Note: the PDK is modified. The flow below ran on IHP SG13G2 with a modified .lib file, in which the cells' delays, pin capacitances and power were randomly rescaled. The results are therefore not those of the original IHP SG13G2. The other PDK files (.lef, .gds, wire RC) are unchanged.

<file path="src/rtl/reg_scoreboard_pkg.sv">
// Shared constants for the register scoreboard.
//   RegAddrBus : architectural register address width
//   RegBus     : architectural data width
//   RobTagBus  : default ROB tag width
//   ZeroWorld  : all-zero data word
//   Writeable  : write-enable asserted value
//   CountW     : width of the busy-register counter
package reg_scoreboard_pkg;

    localparam int unsigned RegAddrBus = 5;
    localparam int unsigned RegBus     = 32;
    localparam int unsigned RobTagBus  = 4;
    localparam int unsigned CountW     = 6;

    localparam logic [RegBus-1:0] ZeroWorld = '0;
    localparam logic              Writeable = 1'b1;

endpackage

</file>
<file path="src/rtl/reg_scoreboard_wstage.sv">
// Registered commit-to-regfile write stage.
// Ports:
//   clk_in, rst_in : clock, asynchronous active-low reset
//   load           : a commit is presented this cycle
//   load_addr      : committed destination register
//   load_data      : committed result
//   we, waddr, wdata : regfile write port, valid the cycle after load
module reg_scoreboard_wstage
    import reg_scoreboard_pkg::*;
#(
    parameter int unsigned XLEN = RegBus
) (
    input  logic                  clk_in,
    input  logic                  rst_in,
    input  logic                  load,
    input  logic [RegAddrBus-1:0] load_addr,
    input  logic [XLEN-1:0]       load_data,
    output logic                  we,
    output logic [RegAddrBus-1:0] waddr,
    output logic [XLEN-1:0]       wdata
);

    logic                  we_q;
    logic [RegAddrBus-1:0] waddr_q;
    logic [XLEN-1:0]       wdata_q;

    always_ff @(posedge clk_in or negedge rst_in) begin
        if (!rst_in) begin
            we_q    <= 1'b0;
            waddr_q <= '0;
            wdata_q <= XLEN'(ZeroWorld);
        end else begin
            // x0 writes are dropped here so the enable is a single pulse per real write
            we_q <= (load && (load_addr != '0)) ? Writeable : ~Writeable;
            if (load) begin
                waddr_q <= load_addr;
                wdata_q <= load_data;
            end
        end
    end

    assign we    = we_q;
    assign waddr = waddr_q;
    assign wdata = wdata_q;

endmodule

</file>
<file path="src/rtl/reg_scoreboard.sv">
// Register-status scoreboard: tracks per-register pending results and the
// producing ROB tag, and sequences committed results onto the regfile port.
// Ports:
//   clk_in, rst_in          : clock, asynchronous active-low reset
//   issue_valid/rd/tag      : destination rename at issue
//   commit_valid/rd/tag/data: ROB head commit
//   flush_in                : clears all pending state
//   rs1/rs2_addr -> busy/tag: combinational source lookups
//   rf_we/rf_waddr/rf_wdata : regfile write port (one registered stage)
//   busy_count              : number of registers currently busy
module reg_scoreboard
    import reg_scoreboard_pkg::*;
#(
    parameter int unsigned TAG_W = RobTagBus,
    parameter int unsigned XLEN  = RegBus,
    parameter int unsigned NREG  = 32
) (
    input  logic                  clk_in,
    input  logic                  rst_in,
    input  logic                  issue_valid,
    input  logic [RegAddrBus-1:0] issue_rd,
    input  logic [TAG_W-1:0]      issue_tag,
    input  logic                  commit_valid,
    input  logic [RegAddrBus-1:0] commit_rd,
    input  logic [TAG_W-1:0]      commit_tag,
    input  logic [XLEN-1:0]       commit_data,
    input  logic                  flush_in,
    input  logic [RegAddrBus-1:0] rs1_addr,
    input  logic [RegAddrBus-1:0] rs2_addr,
    output logic                  rs1_busy,
    output logic                  rs2_busy,
    output logic [TAG_W-1:0]      rs1_tag,
    output logic [TAG_W-1:0]      rs2_tag,
    output logic                  rf_we,
    output logic [RegAddrBus-1:0] rf_waddr,
    output logic [XLEN-1:0]       rf_wdata,
    output logic [CountW-1:0]     busy_count
);

    logic [NREG-1:0]             busy_q, busy_d;
    logic [NREG-1:0][TAG_W-1:0]  tag_q, tag_d;
    logic [CountW-1:0]           count_q, count_d;
    logic                        issue_en, commit_clr, inc, dec;

    always_comb begin
        busy_d  = busy_q;
        tag_d   = tag_q;
        count_d = count_q;

        issue_en   = issue_valid && (issue_rd != '0) && !flush_in;
        commit_clr = commit_valid && busy_q[commit_rd] && (tag_q[commit_rd] == commit_tag);

        // A clear on the register being re-issued is overridden by the issue.
        inc = issue_en && !busy_q[issue_rd];
        dec = commit_clr && !(issue_en && (issue_rd == commit_rd));

        if (flush_in) begin
            // Tags are left stale; lookups mask them while busy is clear.
            busy_d  = '0;
            count_d = '0;
        end else begin
            if (commit_clr) begin
                busy_d[commit_rd] = 1'b0;
            end
            if (issue_en) begin
                busy_d[issue_rd] = 1'b1;
                tag_d[issue_rd]  = issue_tag;
            end
            if (inc && !dec) begin
                count_d = count_q + CountW'(1);
            end else if (dec && !inc) begin
                count_d = count_q - CountW'(1);
            end
        end
    end

    always_ff @(posedge clk_in or negedge rst_in) begin
        if (!rst_in) begin
            busy_q  <= '0;
            tag_q   <= '0;
            count_q <= '0;
        end else begin
            busy_q  <= busy_d;
            tag_q   <= tag_d;
            count_q <= count_d;
        end
    end

    // Lookups read registered state only; no same-cycle commit bypass.
    always_comb begin
        rs1_busy = (rs1_addr != '0) && busy_q[rs1_addr];
        rs2_busy = (rs2_addr != '0) && busy_q[rs2_addr];
        rs1_tag  = rs1_busy ? tag_q[rs1_addr] : '0;
        rs2_tag  = rs2_busy ? tag_q[rs2_addr] : '0;
    end

    assign busy_count = count_q;

    // Committed values are architectural, so flush does not block the load.
    reg_scoreboard_wstage #(
        .XLEN (XLEN)
    ) u_wstage (
        .clk_in    (clk_in),
        .rst_in    (rst_in),
        .load      (commit_valid),
        .load_addr (commit_rd),
        .load_data (commit_data),
        .we        (rf_we),
        .waddr     (rf_waddr),
        .wdata     (rf_wdata)
    );

endmodule

</file>
<file path="config.mk">
export PLATFORM = ihp-sg13g2
export DESIGN_NAME = reg_scoreboard
export DESIGN_NICKNAME = d
export VERILOG_FILES = /design/src/rtl/reg_scoreboard_pkg.sv /design/src/rtl/reg_scoreboard_wstage.sv /design/src/rtl/reg_scoreboard.sv
export SDC_FILE = /design/constraint.sdc
export NUM_CORES = 1
export LEC_CHECK = 0
export ABC_CLOCK_PERIOD_IN_PS = 3950
export BUFFER_PORTS_ARGS = -buffer_cell sg13g2_buf_4
export CAP_MARGIN = 10
export CORE_AREA = 30 30 192 276
export CTS_CLUSTER_DIAMETER = 50
export DETAILED_ROUTE_END_ITERATION = 10
export DIE_AREA = 0 0 222 306
export LIB_FILES = /design/modified/sg13g2_stdcell_typ_1p20V_25C.lib
export PLACE_DENSITY = 0.93
export SETUP_SLACK_MARGIN = 0.1
export SLEW_MARGIN = 0
export SYNTH_ARGS = -nofsm -noshare
export SYNTH_HDL_FRONTEND = slang
export SYNTH_SLANG_ARGS = --single-unit
</file>
<file path="constraint.sdc">
create_clock -name clk_in -period 3.95 [get_ports clk_in]
set_input_delay 0.1975 -clock clk_in [delete_from_list [all_inputs] [get_ports clk_in]]
set_output_delay 0.1975 -clock clk_in [all_outputs]
set_load 0.01 [all_outputs]
</file>
<file path="ihp-sg13g2_excerpts/config.mk">
# Some lines of ihp-sg13g2/config.mk
# A value set with ?= is a default, which the design's own settings replace.
export DONT_USE_CELLS += \
sg13g2_lgcp_1 \
sg13g2_sighold \
sg13g2_slgcp_1 \
sg13g2_dfrbp_2
export IO_PLACER_V ?= Metal2
export IO_PLACER_H ?= Metal3
export CORE_MARGIN ?= 17.5
export PLACE_DENSITY ?= 0.65
export MIN_ROUTING_LAYER    ?= Metal2
export MAX_ROUTING_LAYER    ?= Metal5
</file>
<file path="ihp-sg13g2_excerpts/tech.lef">
# Some lines of ihp-sg13g2/lef/sg13g2_tech.lef
LAYER Metal1
  TYPE ROUTING ;
  DIRECTION HORIZONTAL ;
  PITCH 0.42 ;
  WIDTH 0.16 ;
END Metal1
LAYER Metal2
  TYPE ROUTING ;
  DIRECTION VERTICAL ;
  PITCH 0.48 ;
  WIDTH 0.20 ;
END Metal2
LAYER Metal3
  TYPE ROUTING ;
  DIRECTION HORIZONTAL ;
  PITCH 0.42 ;
  WIDTH 0.20 ;
END Metal3
LAYER Metal4
  TYPE ROUTING ;
  DIRECTION VERTICAL ;
  PITCH 0.48 ;
  WIDTH 0.20 ;
END Metal4
LAYER Metal5
  TYPE ROUTING ;
  DIRECTION HORIZONTAL ;
  PITCH 0.42 ;
  WIDTH 0.20 ;
END Metal5
# Some lines of ihp-sg13g2/lef/sg13g2_stdcell.lef
SITE CoreSite
  CLASS CORE ;
  SIZE 0.48 BY 3.78 ;
END CoreSite
</file>
<file path="ihp-sg13g2_excerpts/setRC.tcl">
# Some lines of ihp-sg13g2/setRC.tcl
# kohm/um and pF/um, for estimates until the routed wires are extracted.
set_layer_rc -layer Metal2 -resistance 2.53519E-03 -capacitance 1.69121E-04
set_layer_rc -layer Metal3 -resistance 1.54329E-03 -capacitance 1.82832E-04
set_layer_rc -layer Metal4 -resistance 6.31424E-04 -capacitance 1.66454E-04
set_layer_rc -layer Metal5 -resistance 6.84051E-04 -capacitance 8.57431E-05
set_wire_rc -signal -resistance 2.07259E-03 -capacitance 1.73072E-04
set_wire_rc -clock -resistance 2.48603E-03 -capacitance 1.44812E-04
</file>
<file path="ihp-sg13g2_excerpts/modified/cells.lib">
/* Modified .lib (not the original IHP SG13G2 values) */
/* An excerpt, not the whole library; the values are the modified ones that the flow read. Cells:
   for some kinds of gate, the type with the most instances after synthesis (run 1). Some cells of
   the worst setup path after synthesis (run 1) are included. Delay tables are given for some arcs
   of that path, cut to the rows and columns near its slews and loads. Of an arc's conditions, only
   those that set its delay on the path are kept. Further tables are examples, with their first few
   index points only. Everything else is left out. */
/* /design/modified/sg13g2_stdcell_typ_1p20V_25C.lib (modified) */
library (sg13g2_stdcell_typ_1p20V_25C) {
  delay_model : table_lookup;
  capacitive_load_unit (1,pf);
  leakage_power_unit : "1pW";
  time_unit : "1ns";
  voltage_unit : "1V";
  nom_voltage : 1.2;
  power_lut_template (POWER_7x7ds1) {
    variable_1 : input_transition_time;
    variable_2 : total_output_net_capacitance;
  }
  lu_table_template (TIMING_DELAY_7x7ds1) {
    variable_1 : input_net_transition;
    variable_2 : total_output_net_capacitance;
  }
  power_lut_template (passive_POWER_7x1ds1) {
    variable_1 : input_transition_time;
  }
  cell (sg13g2_a21o_1) {
    area : 12.7008;
    pin (X) {
      direction : "output";
      function : "((A1*A2)+B1)";
      timing () {
        related_pin : "A1";
        timing_sense : positive_unate;
        timing_type : combinational;
        when : "!B1";
        cell_rise (TIMING_DELAY_7x7ds1) {
          index_1 ("0.174, 0.3294, 0.6408");
          index_2 ("0.001, 0.0234, 0.039");
          values ( \
            "0.17048, 0.256807, 0.309638", \
            "0.215418, 0.303386, 0.356454", \
            "0.278844, 0.372994, 0.425555" \
          );
        }
      }
    }
    pin (A1) {
      direction : "input";
      capacitance : 0.00244582;
      rise_capacitance : 0.00243898;
      fall_capacitance : 0.00245267;
    }
    pin (A2) {
      direction : "input";
      capacitance : 0.00252661;
      rise_capacitance : 0.00256625;
      fall_capacitance : 0.00248695;
    }
    pin (B1) {
      direction : "input";
      capacitance : 0.00236847;
      rise_capacitance : 0.00242636;
      fall_capacitance : 0.00231058;
    }
  }
  cell (sg13g2_a21oi_1) {
    area : 9.072;
    cell_leakage_power : 193.466;
    pin (Y) {
      direction : "output";
      function : "!((A1*A2)+B1)";
    }
    pin (A1) {
      direction : "input";
      capacitance : 0.00271253;
      rise_capacitance : 0.00268733;
      fall_capacitance : 0.00273773;
    }
    pin (A2) {
      direction : "input";
      capacitance : 0.00274454;
      rise_capacitance : 0.00278624;
      fall_capacitance : 0.00270284;
    }
    pin (B1) {
      direction : "input";
      capacitance : 0.00259046;
      rise_capacitance : 0.00265392;
      fall_capacitance : 0.00252701;
    }
  }
  cell (sg13g2_a22oi_1) {
    area : 10.8486;
    pin (Y) {
      direction : "output";
      function : "!((A1*A2)+(B1*B2))";
      timing () {
        related_pin : "B1";
        timing_sense : negative_unate;
        timing_type : combinational;
        when : "(A1 * !A2)";
        cell_rise (TIMING_DELAY_7x7ds1) {
          index_1 ("0.0186, 0.0966");
          index_2 ("0.001, 0.0234, 0.039");
          values ( \
            "0.0684146, 0.227142, 0.335383", \
            "0.105112, 0.270272, 0.378848" \
          );
        }
      }
    }
    pin (A1) {
      direction : "input";
      capacitance : 0.00279325;
      rise_capacitance : 0.00277251;
      fall_capacitance : 0.00281399;
    }
    pin (A2) {
      direction : "input";
      capacitance : 0.00278612;
      rise_capacitance : 0.00283235;
      fall_capacitance : 0.0027399;
    }
    pin (B1) {
      direction : "input";
      capacitance : 0.00273408;
      rise_capacitance : 0.00285754;
      fall_capacitance : 0.00261063;
    }
    pin (B2) {
      direction : "input";
      capacitance : 0.00271385;
      rise_capacitance : 0.00277091;
      fall_capacitance : 0.0026568;
    }
  }
  cell (sg13g2_and2_1) {
    area : 9.072;
    cell_leakage_power : 216.048;
    pin (X) {
      direction : "output";
      function : "(A*B)";
      timing () {
        related_pin : "A";
        timing_sense : positive_unate;
        timing_type : combinational;
        cell_rise (TIMING_DELAY_7x7ds1) {
          index_1 ("0.0186, 0.0966");
          index_2 ("0.001, 0.0234");
          values ( \
            "0.123313, 0.251253", \
            "0.183186, 0.312936" \
          );
        }
      }
    }
    pin (A) {
      direction : "input";
      capacitance : 0.00292394;
      rise_capacitance : 0.00292603;
      fall_capacitance : 0.00292185;
    }
    pin (B) {
      direction : "input";
      capacitance : 0.00291654;
      rise_capacitance : 0.00297792;
      fall_capacitance : 0.00285515;
    }
  }
  cell (sg13g2_buf_1) {
    area : 7.2576;
    cell_leakage_power : 174.301;
    pin (X) {
      direction : "output";
      function : "A";
    }
    pin (A) {
      direction : "input";
      capacitance : 0.00237656;
      rise_capacitance : 0.00240737;
      fall_capacitance : 0.00234575;
    }
  }
  cell (sg13g2_buf_2) {
    area : 9.072;
    pin (X) {
      direction : "output";
      function : "A";
      timing () {
        related_pin : "A";
        timing_sense : positive_unate;
        timing_type : combinational;
        cell_rise (TIMING_DELAY_7x7ds1) {
          index_1 ("0.174, 0.3294");
          index_2 ("0.001, 0.0468");
          values ( \
            "0.182486, 0.295165", \
            "0.236828, 0.356061" \
          );
        }
      }
    }
    pin (A) {
      direction : "input";
      capacitance : 0.00275022;
      rise_capacitance : 0.00279615;
      fall_capacitance : 0.0027043;
    }
  }
  cell (sg13g2_dfrbpq_1) {
    area : 48.9888;
    cell_leakage_power : 806.615;
    pin (Q) {
      direction : "output";
      function : "IQ";
      timing () {
        related_pin : "CLK";
        timing_sense : non_unate;
        timing_type : rising_edge;
        cell_rise (TIMING_DELAY_7x7ds1) {
          index_1 ("0.0186, 0.0966, 0.174");
          index_2 ("0.001, 0.0234, 0.039");
          values ( \
            "0.19539, 0.276945, 0.33109", \
            "0.242354, 0.324627, 0.378918", \
            "0.27444, 0.356563, 0.410839" \
          );
        }
      }
    }
    pin (CLK) {
      direction : "input";
      capacitance : 0.00290816;
      rise_capacitance : 0.00311782;
      fall_capacitance : 0.00266357;
      internal_power () {
        rise_power (passive_POWER_7x1ds1) {
          index_1 ("0.0186, 0.0966");
          values ( \
            "0.0108259, 0.0104473" \
          );
        }
      }
    }
    pin (D) {
      direction : "input";
      capacitance : 0.0014906;
      rise_capacitance : 0.00148001;
      fall_capacitance : 0.00150121;
    }
    pin (RESET_B) {
      direction : "input";
      capacitance : 0.00534099;
      rise_capacitance : 0.00535142;
      fall_capacitance : 0.0053323;
    }
    ff (IQ,IQN) {
      clear : "RESET_B'";
      clocked_on : "CLK";
      next_state : "D";
    }
  }
  cell (sg13g2_inv_1) {
    area : 5.4432;
    cell_leakage_power : 81.9042;
    pin (Y) {
      direction : "output";
      function : "!(A)";
      timing () {
        related_pin : "A";
        timing_sense : negative_unate;
        timing_type : combinational;
        cell_rise (TIMING_DELAY_7x7ds1) {
          index_1 ("0.0186, 0.0966, 0.174");
          index_2 ("0.001, 0.0234, 0.039");
          values ( \
            "0.0366052, 0.151116, 0.228084", \
            "0.0709035, 0.226735, 0.306769", \
            "0.0880376, 0.286633, 0.376002" \
          );
        }
      }
    }
    pin (A) {
      direction : "input";
      capacitance : 0.0026954;
      rise_capacitance : 0.00274405;
      fall_capacitance : 0.00264677;
    }
  }
  cell (sg13g2_mux2_1) {
    area : 18.144;
    cell_leakage_power : 468.044;
    pin (X) {
      direction : "output";
      function : "(!S*A0)+(S*A1)";
      internal_power () {
        related_pin : "S";
        rise_power (POWER_7x7ds1) {
          index_1 ("0.0186, 0.0966");
          index_2 ("0.001, 0.0234");
          values ( \
            "0.0103475, 0.0107814", \
            "0.0102434, 0.0106553" \
          );
        }
      }
    }
    pin (A0) {
      direction : "input";
      capacitance : 0.00247469;
      rise_capacitance : 0.00251248;
      fall_capacitance : 0.00243689;
    }
    pin (A1) {
      direction : "input";
      capacitance : 0.0025673;
      rise_capacitance : 0.00260494;
      fall_capacitance : 0.00252966;
    }
    pin (S) {
      direction : "input";
      capacitance : 0.00449478;
      rise_capacitance : 0.00453597;
      fall_capacitance : 0.00445359;
    }
  }
  cell (sg13g2_mux4_1) {
    area : 38.1024;
    pin (X) {
      direction : "output";
      function : "(A0*(!S0*!S1))+(A1*(S0*!S1))+(A2*(!S0*S1))+(A3*(S0*S1))";
      timing () {
        related_pin : "S0";
        timing_sense : negative_unate;
        timing_type : combinational;
        when : "(A2 * !A3 * S1)";
        cell_fall (TIMING_DELAY_7x7ds1) {
          index_1 ("0.0966, 0.174");
          index_2 ("0.001, 0.0234, 0.039");
          values ( \
            "0.436036, 0.58633, 0.661351", \
            "0.483014, 0.633144, 0.707351" \
          );
        }
      }
    }
    pin (A0) {
      direction : "input";
      capacitance : 0.00247634;
      rise_capacitance : 0.00251503;
      fall_capacitance : 0.00243764;
    }
    pin (A1) {
      direction : "input";
      capacitance : 0.00245617;
      rise_capacitance : 0.00249249;
      fall_capacitance : 0.00241986;
    }
    pin (A2) {
      direction : "input";
      capacitance : 0.00247513;
      rise_capacitance : 0.00251229;
      fall_capacitance : 0.00243798;
    }
    pin (A3) {
      direction : "input";
      capacitance : 0.0025301;
      rise_capacitance : 0.00256622;
      fall_capacitance : 0.00249398;
    }
    pin (S0) {
      direction : "input";
      capacitance : 0.00734141;
      rise_capacitance : 0.00874929;
      fall_capacitance : 0.00593354;
    }
    pin (S1) {
      direction : "input";
      capacitance : 0.00446606;
      rise_capacitance : 0.00451524;
      fall_capacitance : 0.00441689;
    }
  }
  cell (sg13g2_nand3_1) {
    area : 9.072;
    cell_leakage_power : 182.216;
    pin (Y) {
      direction : "output";
      function : "!(A*B*C)";
      internal_power () {
        related_pin : "C";
        rise_power (POWER_7x7ds1) {
          index_1 ("0.0186, 0.0966");
          index_2 ("0.001, 0.0234");
          values ( \
            "0.0020024, 0.00201255", \
            "0.00182163, 0.0019217" \
          );
        }
      }
    }
    pin (A) {
      direction : "input";
      capacitance : 0.00368611;
      rise_capacitance : 0.00373215;
      fall_capacitance : 0.00364006;
    }
    pin (B) {
      direction : "input";
      capacitance : 0.00385215;
      rise_capacitance : 0.00398708;
      fall_capacitance : 0.00371721;
    }
    pin (C) {
      direction : "input";
      capacitance : 0.00381334;
      rise_capacitance : 0.00396832;
      fall_capacitance : 0.00365836;
    }
  }
  cell (sg13g2_nand3b_1) {
    area : 12.7008;
    pin (Y) {
      direction : "output";
      function : "!(!A_N*B*C)";
      timing () {
        related_pin : "A_N";
        timing_sense : positive_unate;
        timing_type : combinational;
        cell_fall (TIMING_DELAY_7x7ds1) {
          index_1 ("0.0186, 0.0966, 0.174");
          index_2 ("0.001, 0.0234");
          values ( \
            "0.102038, 0.286836", \
            "0.14433, 0.329154", \
            "0.170357, 0.35528" \
          );
        }
      }
    }
    pin (A_N) {
      direction : "input";
      capacitance : 0.00284488;
      rise_capacitance : 0.00288323;
      fall_capacitance : 0.00280652;
    }
    pin (B) {
      direction : "input";
      capacitance : 0.00380556;
      rise_capacitance : 0.00394085;
      fall_capacitance : 0.00367025;
    }
    pin (C) {
      direction : "input";
      capacitance : 0.003827;
      rise_capacitance : 0.00398227;
      fall_capacitance : 0.00367172;
    }
  }
  cell (sg13g2_nor2_1) {
    area : 7.2576;
    cell_leakage_power : 193.212;
    pin (Y) {
      direction : "output";
      function : "!(A+B)";
    }
    pin (A) {
      direction : "input";
      capacitance : 0.00346638;
      rise_capacitance : 0.00343389;
      fall_capacitance : 0.00349887;
    }
    pin (B) {
      direction : "input";
      capacitance : 0.00332773;
      rise_capacitance : 0.00341176;
      fall_capacitance : 0.00324369;
    }
  }
  cell (sg13g2_nor4_2) {
    area : 21.7728;
    pin (Y) {
      direction : "output";
      function : "!(A+B+C+D)";
      timing () {
        related_pin : "C";
        timing_sense : negative_unate;
        timing_type : combinational;
        cell_rise (TIMING_DELAY_7x7ds1) {
          index_1 ("0.0186, 0.0966");
          index_2 ("0.001, 0.0468");
          values ( \
            "0.111617, 0.447137", \
            "0.140501, 0.479007" \
          );
        }
      }
    }
    pin (A) {
      direction : "input";
      capacitance : 0.00656512;
      rise_capacitance : 0.00648928;
      fall_capacitance : 0.00664096;
    }
    pin (B) {
      direction : "input";
      capacitance : 0.00651756;
      rise_capacitance : 0.00649778;
      fall_capacitance : 0.00653733;
    }
    pin (C) {
      direction : "input";
      capacitance : 0.00646615;
      rise_capacitance : 0.00649817;
      fall_capacitance : 0.00643413;
    }
    pin (D) {
      direction : "input";
      capacitance : 0.00630873;
      rise_capacitance : 0.0065193;
      fall_capacitance : 0.00609816;
    }
  }
  cell (sg13g2_o21ai_1) {
    area : 9.072;
    cell_leakage_power : 187.427;
    pin (Y) {
      direction : "output";
      function : "!((A1+A2)*B1)";
      timing () {
        related_pin : "A1";
        timing_sense : negative_unate;
        timing_type : combinational;
        cell_rise (TIMING_DELAY_7x7ds1) {
          index_1 ("0.0186, 0.0966");
          index_2 ("0.001, 0.0234, 0.039");
          values ( \
            "0.115636, 0.386875, 0.572602", \
            "0.164953, 0.442935, 0.629153" \
          );
        }
      }
    }
    pin (A1) {
      direction : "input";
      capacitance : 0.00380985;
      rise_capacitance : 0.00391452;
      fall_capacitance : 0.00370518;
    }
    pin (A2) {
      direction : "input";
      capacitance : 0.00377488;
      rise_capacitance : 0.00398612;
      fall_capacitance : 0.00356364;
    }
    pin (B1) {
      direction : "input";
      capacitance : 0.00362688;
      rise_capacitance : 0.00372857;
      fall_capacitance : 0.00352519;
    }
  }
  cell (sg13g2_or4_1) {
    area : 14.5152;
    cell_leakage_power : 171.27;
    pin (X) {
      direction : "output";
      function : "(A+B+C+D)";
      timing () {
        related_pin : "A";
        timing_sense : positive_unate;
        timing_type : combinational;
        cell_rise (TIMING_DELAY_7x7ds1) {
          index_1 ("0.0186, 0.0966");
          index_2 ("0.001, 0.0234");
          values ( \
            "0.108756, 0.220878", \
            "0.178114, 0.28999" \
          );
        }
      }
    }
    pin (A) {
      direction : "input";
      capacitance : 0.00235494;
      rise_capacitance : 0.00236693;
      fall_capacitance : 0.00234296;
    }
    pin (B) {
      direction : "input";
      capacitance : 0.00227241;
      rise_capacitance : 0.00230435;
      fall_capacitance : 0.00224047;
    }
    pin (C) {
      direction : "input";
      capacitance : 0.00224259;
      rise_capacitance : 0.00228899;
      fall_capacitance : 0.00219621;
    }
    pin (D) {
      direction : "input";
      capacitance : 0.00216788;
      rise_capacitance : 0.00226278;
      fall_capacitance : 0.00207299;
    }
  }
  cell (sg13g2_xor2_1) {
    area : 14.5152;
    cell_leakage_power : 314.189;
    pin (X) {
      direction : "output";
      function : "(A^B)";
      timing () {
        related_pin : "A";
        timing_sense : non_unate;
        timing_type : combinational;
        cell_rise (TIMING_DELAY_7x7ds1) {
          index_1 ("0.0186, 0.0966");
          index_2 ("0.001, 0.0234");
          values ( \
            "0.09866, 0.320321", \
            "0.146731, 0.375929" \
          );
        }
      }
    }
    pin (A) {
      direction : "input";
      capacitance : 0.00568782;
      rise_capacitance : 0.00575551;
      fall_capacitance : 0.00562011;
    }
    pin (B) {
      direction : "input";
      capacitance : 0.00508425;
      rise_capacitance : 0.0051646;
      fall_capacitance : 0.00500391;
    }
  }
}
</file>
# results with the modified .lib
-- After elaboration in Yosys (flattened, before gate mapping)
Index checks and enable logic that the tools add are counted.
- register bits: 204
- word-level logic and storage cells: 107
- input bits: 65
- output and inout bits: 54
- add/subtract/negate cells: 2
- reductions and logical operators: 25
- multiplexer cells: 31
- eq/ne operators: 2
- $lt $le $gt $ge: 6
- bitwise operators: 4
- operator list (kind ; number):
    bitwise mux 128 bit ; 1
    two-way mux 32 bit ; 4
    binary-select mux 4 bit (select 5 bit) ; 3
    AND 32 bit ; 1
    inverter 32 bit ; 1
    bitwise OR 32 bit ; 1
    less-than comparator 5 x 6 -> 1 bit, second input constant ; 4
    two-way mux 4 bit ; 6
    binary-select mux 1 bit (select 5 bit) ; 4
    demux 4 bit (select 5 bit) ; 1
    nonzero test 5 bit ; 4
    two-way mux 6 bit ; 3
    logical AND 1 bit ; 14
    demux 1 bit (select 5 bit) ; 2
    greater-or-equal comparator 5 x 1 -> 1 bit, second input constant ; 2
    two-way mux 1 bit ; 7
    adder 6 x 1 -> 6 bit, second input constant ; 1
    subtractor 6 x 1 -> 6 bit, second input constant ; 1
    == test 5 bit ; 1
    zero test 1 bit ; 5
    == test 4 bit ; 1
    nonzero test 3 bit ; 1
    AND reduction 2 bit ; 1
    inverter 1 bit ; 1

-- Longest topological paths before layout
Gate-level depths: netlist (run 1).
- depth in word-level cells: 11
- depth in mapped cells: 13
- mapped depth without buffers: 8

-- Modules after synthesis
From an unflattened synthesis (run 1), not the netlist that was laid out.
- cells, all modules: 1106
- area, all modules: 23125.1 µm²
- by module, submodules not included (module ; times used ; seq. area each (µm²) ; area an instance (µm²) ; cells each):
    reg_scoreboard ; 1 ; 7936.2 ; 20387.2 ; 1023
    reg_scoreboard_wstage ; 1 ; 1861.6 ; 2737.9 ; 83

-- Least setup slack after synthesis (run 1)
No wires, ideal clock.
- kind: input port to flip-flop
- from: in issue_rd[0]
- to: reg count_q[2] (netlist: busy_count[2])
- setup slack: 1252 ps
- library setup time: 165 ps
- arrival: 2533 ps
- path buffers: 3
- stages: 10
- required time: 3785 ps
- cells stage by stage: buf_1 -> buf_2 -> mux4_1 -> a22oi_1 -> a21oi_1 -> nor4_2 -> buf_1 -> a21o_1 -> a22oi_1 -> nand3b_1
- longest elaborated chain between the ends: 10
- elaborated cells between the ends (all ways): 18
- those cells by class: eq/ne (1); mux (4); reduce/logical (13)
- ends and longest elaborated chain (item ; RTL line ; RTL):
    from (decl) ; reg_scoreboard.sv:21 ; input logic [RegAddrBus-1:0] issue_rd,
    branches (longest 10 deep; another with two-way mux 6 bit) ; n/a ;
    to (signal assigned) ; reg_scoreboard.sv:85 ; count_q <= count_d;
    to (decl) ; reg_scoreboard.sv:42 ; logic [CountW-1:0] count_q, count_d;
Several ways; the timed one is not identified. The select of a mux whose other input is x is not followed.
A chain may end at the register's enable or synchronous reset.

-- Worst setup path after layout (run 1)
- from: in commit_rd[4]
- to: reg count_q[0] (netlist: busy_count[0])
- longest elaborated chain between the ends: 9
- elaborated cells between the ends (all ways): 17
- those cells by class: eq/ne (2); mux (6); reduce/logical (9)
- ends and longest elaborated chain (item ; RTL line ; RTL):
    from (decl) ; reg_scoreboard.sv:24 ; input logic [RegAddrBus-1:0] commit_rd,
    binary-select mux 4 bit (select 5 bit) or binary-select mux 1 bit (select 5 bit) (tied branches) ; reg_scoreboard.sv:51 ; commit_clr = commit_valid && busy_q[commit_rd] && (tag_q[commit_rd] == commit_tag);
    two-way mux 4 bit (implied by the code) or two-way mux 1 bit (tied branches) ; reg_scoreboard.sv:51 ;
    == test 4 bit or logical AND 1 bit (tied branches) ; reg_scoreboard.sv:51 ;
    logical AND 1 bit ; reg_scoreboard.sv:51 ;
    logical AND 1 bit * ; reg_scoreboard.sv:55 ; dec = commit_clr && !(issue_en && (issue_rd == commit_rd));
    zero test 1 bit ; reg_scoreboard.sv:69 ; if (inc && !dec) begin
    logical AND 1 bit ; reg_scoreboard.sv:69 ;
    two-way mux 6 bit ; reg_scoreboard.sv:69 ;
    two-way mux 6 bit ; reg_scoreboard.sv:57 ; if (flush_in) begin
Every way passes the cells marked *; elsewhere a longest branch is shown, timed or not. The select of a mux whose other input is x is not followed.

-- The excerpt's cells in the synthesized netlist (run 1)
- instances and area (cell type ; number ; total area (µm²)):
    mux2_1 ; 245 ; 4445.3
    dfrbpq_1 ; 200 ; 9797.8
    mux4_1 ; 93 ; 3543.5
    nor2_1 ; 85 ; 616.9
    nand3_1 ; 77 ; 698.5
    buf_1 ; 76 ; 551.6
    a21oi_1 ; 59 ; 535.2
    o21ai_1 ; 40 ; 362.9
    inv_1 ; 24 ; 130.6
    a22oi_1 ; 18 ; 195.3
    buf_2 ; 9 ; 81.6
    a21o_1 ; 8 ; 101.6
    or4_1 ; 6 ; 87.1
    xor2_1 ; 6 ; 87.1
    nand3b_1 ; 6 ; 76.2
    nor4_2 ; 5 ; 108.9
    and2_1 ; 5 ; 45.4
    other types (15) ; 154 ; 1772.7
    all cells ; 1116 ; 23238.2

-- Worst setup path after synthesis (run 1), arc by arc
No wires, ideal clock.
- kind: input port to flip-flop
- input arrival: 0.1975 ns
- arc by arc (cell type ; timing arc ; edge in and out ; input transition (ns) ; fanout ; load (pF) ; arc delay (ns)):
    buf_1 ; A to X ; rise to rise ; 0.0000 ; 6 ; 0.0465 ; 0.2663
    buf_2 ; A to X ; rise to rise ; 0.3054 ; 10 ; 0.0407 ; 0.3309
    mux4_1 ; S0 to X ; rise to fall ; 0.1504 ; 1 ; 0.0026 ; 0.4795
    a22oi_1 ; B1 to Y ; fall to rise ; 0.0756 ; 1 ; 0.0027 ; 0.1076
    a21oi_1 ; A1 to Y ; rise to fall ; 0.0850 ; 1 ; 0.0064 ; 0.1079
    nor4_2 ; C to Y ; fall to rise ; 0.0809 ; 7 ; 0.0233 ; 0.2989
    buf_1 ; A to X ; rise to rise ; 0.3162 ; 10 ; 0.0312 ; 0.3439
    a21o_1 ; A1 to X ; rise to rise ; 0.2125 ; 1 ; 0.0029 ; 0.1888
    a22oi_1 ; B1 to Y ; rise to fall ; 0.0398 ; 1 ; 0.0028 ; 0.0649
    nand3b_1 ; A_N to Y ; fall to fall ; 0.0930 ; 1 ; 0.0015 ; 0.1465
- arrival: 2.5327 ns
- required time: 3.7848 ns
- setup slack: 1.2521 ns

# results with the modified .lib
==> out/qor.log, run 1 <==
INFO  run_status     status=finished with violations
INFO  run_status     failing_checks=max-fanout violations
INFO  clocking       cts_tree=done
INFO  routing        initialDrtViolationCount=1435
INFO  logic_synthesis syn-instance-count=1116
INFO  logic_synthesis yosys_warnings=1
INFO  flow_run       cap_viol_max_count=0
INFO  logic_synthesis synth_area_per_cell=20.82µm²
INFO  pwr            power.combinational.fraction=15.4%
INFO  timing         timing.final.crit_share=93.18%
INFO  finish         finish.cell_count_without_fillers=1370
INFO  routing        avgRoutedWirePerCell=47.42µm
INFO  logic_synthesis synth.net_count=1181
INFO  timing         timing.final.setup_violations=0
INFO  clocking       clock_sinks=200
INFO  finish         share_of_layout_cells_above_drive_strength_1=14.09%
INFO  timing         finClkSkew=0.02072ns
INFO  pwr            power_density=200.7nW/µm²
INFO  timing         maxSlewHeadroom=70.13%
INFO  pwr            clock_power_share=28.0%
INFO  floorplan      well_tap_count=0
INFO  floorplan      die_height=306µm
INFO  clocking       cts-root-to-sink-buffers=3
INFO  floorplan      core-area=39740µm²
INFO  routing        drt_drc_violations_left=0
INFO  grt            overall_global_routing_resource_usage=12.40%
INFO  finish         multi_input_comb_area=12170µm²
INFO  floorplan      dieWidth=222µm
INFO  floorplan      boundaryPins=119
INFO  routing        detail_route.vias_per_cell=8.572
INFO  logic_synthesis yosysSeqAreaShare=42.16%
INFO  logic_synthesis postSynthRegisterBits=200
INFO  critical_path  worstPathArrival=4.17ns
INFO  placement      placed_cells=1274
INFO  critical_path  crit_path_max_fanout=8
INFO  timing         max_fanout_violation_count=1
INFO  placement      gpl.final_weighted_congestion=0.6400
INFO  finish         area_growth_syn_to_layout=16.85%
INFO  logic_synthesis synth.distinct_cells=32
INFO  placement      dpl.hpwl=47090µm
INFO  routing        ant_nets=0
INFO  finish         number_of_nets_in_the_final_layout=1429
INFO  floorplan      fp.dieArea=67930µm²
INFO  clocking       clkTransAtPathRegs=0.05ns
INFO  critical_path  crit_path_start=commit_rd[4]
INFO  pwr            share_seq_of_total_power=56.6%
INFO  critical_path  critical_path.startpoint_type=primary input
INFO  hold_path      holdCritPathClass=primary input to flop
INFO  grt            antenna_found_initial=0
INFO  floorplan      initial_core_util=58.47%
INFO  placement      place.port_buffers=118
INFO  finish         antennaDiodeCount=0
INFO  grt            grt_start_max_net_pins=17
INFO  critical_path  worst-setup-path-type=primary input to flop
INFO  grt            grt.overflow.total=0
INFO  clocking       cts-buffers-inserted=49
INFO  timing         clock.fmax=0.2717GHz
INFO  finish         final_cell_area=27150µm²
INFO  clocking       post-cts-setup-buffers=0
INFO  critical_path  worstReg2RegStart=tag_q[16]
INFO  hold_path      worst_hold_startpoint=flush_in
INFO  grt            grt_pass1_wl=93200µm
INFO  logic_synthesis synth.cell_area=23240µm²
INFO  placement      dpl_cell_area=24940µm²
INFO  routing        first_pass_iters=5
INFO  clocking       clock-root-buffer=sg13g2_buf_8
INFO  pwr            vdd_drop_max=5.585mV
INFO  clocking       post_cts.resized_instances=0
INFO  routing        route.vias.total=11740
INFO  floorplan      std_cell_rows=65
INFO  finish         n_fill_cell=1595
INFO  timing         layout_min_cycle_time=3.680ns
INFO  critical_path  cp-end-kind=flop
INFO  finish         area_taken_by_flip_flops_and_latches=9798µm²
INFO  pwr            power.internal=4242µW
INFO  timing         finalMaxSlewViolations=0
INFO  timing         rsz_0062_raised_after_global_routing=no
INFO  critical_path  worst-endpoint-required=4.44ns
INFO  pwr            power.net_switching=1207µW
INFO  timing         timing.setup.tns=0ns
INFO  clocking       cts_htree_levels=5
INFO  pwr            switching_share=22.14%
INFO  routing        detail_route.wirelength=64970µm
INFO  clocking       worst_skew_pair.late_latency=0.66ns
INFO  pwr            leakagePower=2.275µW
INFO  timing         worstMarginPinSlew=0.7489ns
INFO  timing         finalHoldViolCount=0
INFO  grt            first_global_vias=11040
## through the flow
stage | hold slack (ns) | setup WS [ns] | utilization, % | power [µW]
after floorplan | 0.3188 | 1.252 | - | 3610
after global placement | 0.3477 | 0.2852 | 62.75 | 3851
after detailed placement | 0.3759 | 0.2401 | 62.75 | 3886
after CTS | 0.04202 | 0.4479 | 68.32 | 5394
after global routing | 0.06364 | 0.1246 | 68.32 | 5574
final | 0.05536 | 0.2695 | 68.32 | 5450
## final cells by class
type / instances / area share, %
Multi-Input combinational cell: 781 / 44.82
Sequential cell: 200 / 36.08
Clock buffer: 57 / 5.806
Inverter: 24 / 0.4811
Timing Repair Buffer: 308 / 12.82
## cell usage after synthesis
library cell / n / area, µm²
sg13g2_or4_1: 6 / 87.09
sg13g2_a21oi_1: 59 / 535.2
sg13g2_xor2_1: 6 / 87.09
sg13g2_nor4_1: 4 / 43.55
sg13g2_nor2b_1: 30 / 272.2
sg13g2_and2_1: 5 / 45.36
sg13g2_nand2b_1: 18 / 163.3
sg13g2_buf_2: 9 / 81.65
sg13g2_nor3_2: 2 / 32.66
sg13g2_and4_1: 1 / 14.52
sg13g2_buf_8: 11 / 259.5
sg13g2_nor4_2: 5 / 108.9
sg13g2_buf_1: 76 / 551.6
sg13g2_a221oi_1: 6 / 87.09
sg13g2_nand3b_1: 6 / 76.20
sg13g2_buf_4: 14 / 203.2
sg13g2_nor2_1: 85 / 616.9
sg13g2_nor3_1: 5 / 45.36
sg13g2_nand4_1: 31 / 337.5
sg13g2_a21o_1: 8 / 101.6
sg13g2_mux2_1: 245 / 4445
sg13g2_mux4_1: 93 / 3544
sg13g2_dfrbpq_1: 200 / 9798
sg13g2_and3_1: 4 / 50.80
sg13g2_a22oi_1: 18 / 195.3
sg13g2_or2_1: 4 / 36.29
sg13g2_nand3_1: 77 / 698.5
sg13g2_xnor2_1: 2 / 29.03
sg13g2_o21ai_1: 40 / 362.9
sg13g2_inv_1: 24 / 130.6
sg13g2_nand2_1: 21 / 152.4
sg13g2_buf_16: 1 / 45.36
## registers in the layout, indices dropped and copies added, names as in the netlist
name / count
tag_q: 124
u_wstage.waddr: 5
busy_count: 6
u_wstage.we: 1
u_wstage.wdata: 32
busy_q: 32
## power by group through the flow
stage	sequential, µW	combinational (µW)	clock, µW
after global routing	3100	874	1600
after global placement	3090	758	0
final	3090	837	1530
after detailed placement	3100	783	0
after floorplan	3040	569	0
after CTS	3070	817	1500
## cell families (layout without fill, tap and decap cells)
group / Yosys count / after routing / share of synthesized area [%]
and+or+nand+nor: 304 / 304 / 11.97
xor gates and xnor gates: 8 / 8 / 0.4997
AOI/OAI and AO/OA: 131 / 131 / 5.517
muxes: 338 / 338 / 34.38
DFF: 200 / 200 / 42.16
buffers and inverters: 135 / 389 / 5.473
## metal layers
| metal | wire, µm | share of wire, % | track usage, % | vias up |
|---|---|---|---|---|
| Metal5 | 125 | 0.19 | 0.005174 | - |
| Metal2 | 30580 | 47 | 32.23 | 5625 |
| Metal4 | 11440 | 18 | 4.344 | 36 |
| Metal3 | 22820 | 35 | 15.18 | 1139 |
| Metal1 | - | - | - | 4944 |
## worst paths after layout
path / to / slack (ns) / cells past startpoint
max in group asynchronous: tag_q[11] / 2.65 / 4
worst min-delay path: busy_q[10] / 0.06 / 3
worst max register to register: busy_count[0] / 0.69 / 10
min in group asynchronous: busy_q[30] / 0.15 / 2
worst min register to register: busy_q[0] / 0.47 / 2
worst max-delay path: busy_count[0] / 0.27 / 13
## cells in the final DEF, fill, tap and decap left out, types with 21 or more instances in the layout
cell type,synthesis,final
sg13g2_mux2_1,245,245
sg13g2_dfrbpq_1,200,200
sg13g2_buf_1,76,140
sg13g2_buf_4,14,118
sg13g2_mux4_1,93,93
sg13g2_nor2_1,85,85
sg13g2_nand3_1,77,77
sg13g2_a21oi_1,59,59
sg13g2_o21ai_1,40,40
sg13g2_dlygate4sd3_1,0,39
sg13g2_buf_8,11,34
sg13g2_nand4_1,31,31
sg13g2_nor2b_1,30,30
sg13g2_inv_1,24,24
sg13g2_nand2_1,21,21
## critical path: stages
cell,delay [ns]
sg13g2_dlygate4sd3_1,0.55
sg13g2_buf_4,0.23
sg13g2_nor2b_1,0.51
sg13g2_buf_1,0.44
sg13g2_nand3_1,0.22
sg13g2_nand4_1,0.12
sg13g2_nor4_2,0.09
sg13g2_xor2_1,0.21
sg13g2_buf_1,0.34
sg13g2_and4_1,0.59
sg13g2_buf_2,0.34
sg13g2_and3_1,0.29
sg13g2_nor3_1,0.06
## timing repair
action / in CTS / in global routing
setup endpoints to repair: 0 / 0
hold buffers: 39 / 0
endpoints found under the hold margin: 49 / 0
Power figures use the tool's default switching activity.
==> run 2, diff against run 1 <==
--- a/config.mk
+++ b/config.mk
@@ -9,6 +9,7 @@
 export BUFFER_PORTS_ARGS = -buffer_cell sg13g2_buf_4
 export CAP_MARGIN = 10
 export CORE_AREA = 30 30 192 276
+export CTS_BUF_LIST = sg13g2_buf_4
 export CTS_CLUSTER_DIAMETER = 50
 export DETAILED_ROUTE_END_ITERATION = 10
 export DIE_AREA = 0 0 222 306
# results with the modified .lib
==> run 2 against run 1 <==
The flow still finishes with violations (max-fanout violations); cell area shrank 3.0%; die area unchanged; core utilization is 2.0 points lower; total power down 13%; clock skew increased by 0.024 ns; sequential share of layout area rose by 1.1 points; fmax grew 3.9%; combinational power is 1% lower; register-to-register slack is essentially flat; critical path depth shrank 2; sequential power about the same; critical endpoint is now busy_q[17]; largest cell class unchanged.
==> out/qor.log, run 2 (synthesized netlist as in run 1, its figures left out) <==
INFO  run_status     status=finished with violations
INFO  run_status     failing_checks=max-fanout violations
INFO  critical_path  critical_path.top_delay_family=simple AND/OR/NAND/NOR gates
INFO  floorplan      die_height=306µm [unchanged]
INFO  critical_path  crit_path_max_fanout=8 [unchanged]
INFO  placement      dpl_cell_area=24940µm² [unchanged]
INFO  finish         number_of_nets_in_the_final_layout=1430 [+0.070%]
INFO  finish         multi_input_comb_area=12170µm² [unchanged]
INFO  clocking       post_cts.resized_instances=0 [unchanged]
INFO  placement      gpl.final_weighted_congestion=0.6400 [unchanged]
INFO  pwr            vdd_drop_max=2.094mV [-63%]
INFO  clocking       post-cts-setup-buffers=0 [unchanged]
INFO  hold_path      worst_hold_startpoint=commit_rd[2]
INFO  pwr            power.net_switching=1049µW [-13%]
INFO  routing        first_pass_iters=5 [unchanged]
INFO  finish         final_cell_area=26350µm² [-3.0%]
INFO  clocking       cts-buffers-inserted=49 [unchanged]
INFO  floorplan      dieWidth=222µm [unchanged]
INFO  finish         antennaDiodeCount=0 [unchanged]
INFO  routing        ant_nets=0 [unchanged]
INFO  timing         rsz_0062_raised_after_global_routing=no
INFO  finish         area_taken_by_flip_flops_and_latches=9798µm² [unchanged]
INFO  placement      dpl.hpwl=47090µm [unchanged]
INFO  pwr            power_density=179.7nW/µm² [-10%]
INFO  grt            grt_start_max_net_pins=17 [unchanged]
INFO  finish         max_flop_register=tag_q
INFO  timing         timing.setup.tns=0ns [unchanged]
INFO  floorplan      std_cell_rows=65 [unchanged]
INFO  pwr            power.combinational.fraction=17.4% [+2.0 points]
INFO  grt            overall_global_routing_resource_usage=11.78% [-0.62 points]
INFO  timing         maxSlewHeadroom=71.67% [+1.5 points]
INFO  timing         layout_min_cycle_time=3.543ns [-0.1372 ns]
INFO  routing        initialDrtViolationCount=1234 [-14%]
INFO  clocking       hold_buffers=40 [+2.6%]
INFO  floorplan      well_tap_count=0 [unchanged]
INFO  grt            antenna_found_initial=0 [unchanged]
INFO  critical_path  cp-end-kind=flop
INFO  critical_path  cpMaxStageDelayCell=sg13g2_dlygate4sd3_1
INFO  placement      place.port_buffers=118 [unchanged]
INFO  floorplan      core-area=39740µm² [unchanged]
INFO  critical_path  timing.rr.end=busy_q[17]
INFO  timing         finClkSkew=0.04483ns [+0.02411 ns]
INFO  critical_path  crit_path_max_incr_delay=0.60ns [about the same]
INFO  timing         max_fanout_violation_count=1 [unchanged]
INFO  critical_path  worst-endpoint-required=4.47ns [+0.03 ns]
INFO  grt            grt.overflow.total=0 [unchanged]
INFO  clocking       cts-root-to-sink-buffers=3 [unchanged]
INFO  flow_run       cap_viol_max_count=0 [unchanged]
INFO  critical_path  worstReg2RegStart=tag_q[16]
INFO  timing         timing.final.crit_share=89.70% [-3.5 points]
INFO  pwr            clock_power_share=17.9% [-10 points]
INFO  timing         finalMaxSlewViolations=0 [unchanged]
INFO  clocking       cts_tree=done
INFO  routing        detail_route.vias_per_cell=8.302 [-3.2%]
INFO  finish         largest_reg_flops=124 [unchanged]
INFO  critical_path  worst-setup-path-type=primary input to flop
INFO  clocking       worst_skew_pair.late_latency=0.74ns [+0.08 ns]
INFO  finish         layout_commonest_cell=sg13g2_mux2_1
INFO  floorplan      initial_core_util=58.47% [unchanged]
INFO  hold_path      min_delay_worst_endpoint=busy_q[20]
INFO  critical_path  worstPathArrival=4.07ns [-0.10 ns]
INFO  hold_path      holdCritPathClass=primary input to flop
INFO  critical_path  critical_path.startpoint_type=primary input
INFO  pwr            share_seq_of_total_power=64.6% [+8.0 points]
INFO  pwr            switching_share=22.16% [+0.024 points]
INFO  pwr            power.internal=3683µW [-13%]
INFO  critical_path  crit_path_cell_trace=dlygate4sd3_1 -> buf_4 -> nor3_1 -> nand3_1 -> nand4_1 -> nor4_2 -> xor2_1 -> buf_1 -> nand3_1 -> nor4_2 -> a21oi_1
INFO  routing        route.vias.total=11380 [-3.1%]
INFO  finish         share_of_layout_cells_above_drive_strength_1=13.49% [-0.59 points]
INFO  clocking       clock-root-buffer=sg13g2_buf_4
INFO  grt            first_global_vias=10860 [-1.7%]
INFO  clocking       cts_htree_levels=5 [unchanged]
INFO  timing         timing.final.setup_violations=0 [unchanged]
INFO  routing        detail_route.wirelength=61580µm [-5.2%]
INFO  timing         worstMarginPinSlew=0.7103ns [-0.03865 ns]
INFO  floorplan      boundaryPins=119 [unchanged]
INFO  timing         finalHoldViolCount=0 [unchanged]
INFO  grt            grt_pass1_wl=88930µm [-4.6%]
INFO  critical_path  ff2ff_path_depth=9 [-1]
INFO  finish         area_growth_syn_to_layout=13.38%
INFO  critical_path  worstPathBufferInverterCount=3 [-2]
INFO  finish         mostFrequentLayoutCells=245 x sg13g2_mux2_1, 200 x sg13g2_dfrbpq_1, 167 x sg13g2_buf_4, 140 x sg13g2_buf_1, 93 x sg13g2_mux4_1
INFO  routing        drt_drc_violations_left=0 [unchanged]
INFO  finish         n_fill_cell=1715 [+7.5%]
INFO  floorplan      fp.dieArea=67930µm² [unchanged]
INFO  finish         fin_util=66.30% [-2.0 points]
INFO  critical_path  r2r_setup_slack=0.70ns [about the same]
INFO  timing         clock.fmax=0.2822GHz [+3.9%]
INFO  hold_path      hold-path-cell-count=4 [+1]
INFO  clocking       clock_sinks=200 [unchanged]
INFO  clocking       clkTransAtPathRegs=0.07ns [+0.02 ns]
INFO  routing        avgRoutedWirePerCell=44.92µm [-5.3%]
INFO  pwr            leakagePower=2.327µW [+2.3%]
-- run 2: changes by cell type in the layout (fill, tap and decap cells not counted), sizes merged --
cell,delta
inv,+8
buf,-8
dlygate4sd3,+1
-- run 2: per-stage QoR --
| stage | hold slack, ns | instances | power [µW] | setup WS [ns] |
|---|---|---|---|---|
| after floorplan | 0.3188 | 1116 | 3610 | 1.252 |
| after detailed placement | 0.3759 | 1274 | 3886 | 0.2401 |
| after CTS | 0.02931 | 1371 | 4679 | 0.5725 |
| after global placement | 0.3477 | 1274 | 3851 | 0.2852 |
| final | 0.04508 | 1371 | 4735 | 0.4067 |
| after global routing | 0.001022 | 1371 | 4851 | 0.1950 |
-- run 2: tightest hold or removal path, cell delays in order --
cell and delay [ns]:
sg13g2_buf_4 0.13, sg13g2_nand2_1 0.16, sg13g2_nor2_1 0.09, sg13g2_a21oi_1 0.09
-- run 2: power by group through the flow --
| stage | clock network, µW | logic (µW) | registers, µW |
|---|---|---|---|
| after floorplan | 0 | 569 | 3040 |
| after global placement | 0 | 758 | 3090 |
| after detailed placement | 0 | 783 | 3100 |
| after CTS | 820 | 809 | 3050 |
| after global routing | 916 | 866 | 3070 |
| final | 849 | 826 | 3060 |
-- run 2: layout make-up --
type | count | share of cell area, %
clock buffers | 49 | 2.699
clock inverters | 8 | 0.1653
inverters | 24 | 0.4958
multi-input cells | 781 | 46.19
flip-flops and latches | 200 | 37.18
repair buffers | 309 | 13.27
-- run 2: metal layers --
layer | vias up | wire, µm | global-route usage (%)
Metal2 | 5404 | 29680 | 30.76
Metal4 | 30 | 10000 | 3.778
Metal3 | 1013 | 21770 | 14.60
Metal5 | - | 138 | 0.005174
Metal1 | 4935 | - | -
-- run 2: worst max-delay path by stage --
stage	startpoint	to	slack, ns	cells after the start
2_1_floorplan	issue_rd[0]	busy_count[2]	1.25	10
3_3_place_gp	commit_rd[1]	busy_count[0]	0.29	13
3_5_place_dp	commit_rd[1]	busy_count[0]	0.24	13
4_1_cts	commit_rd[4]	busy_count[1]	0.57	13
5_1_grt	commit_rd[4]	busy_q[13]	0.20	12
6_report	commit_rd[4]	busy_q[17]	0.41	11
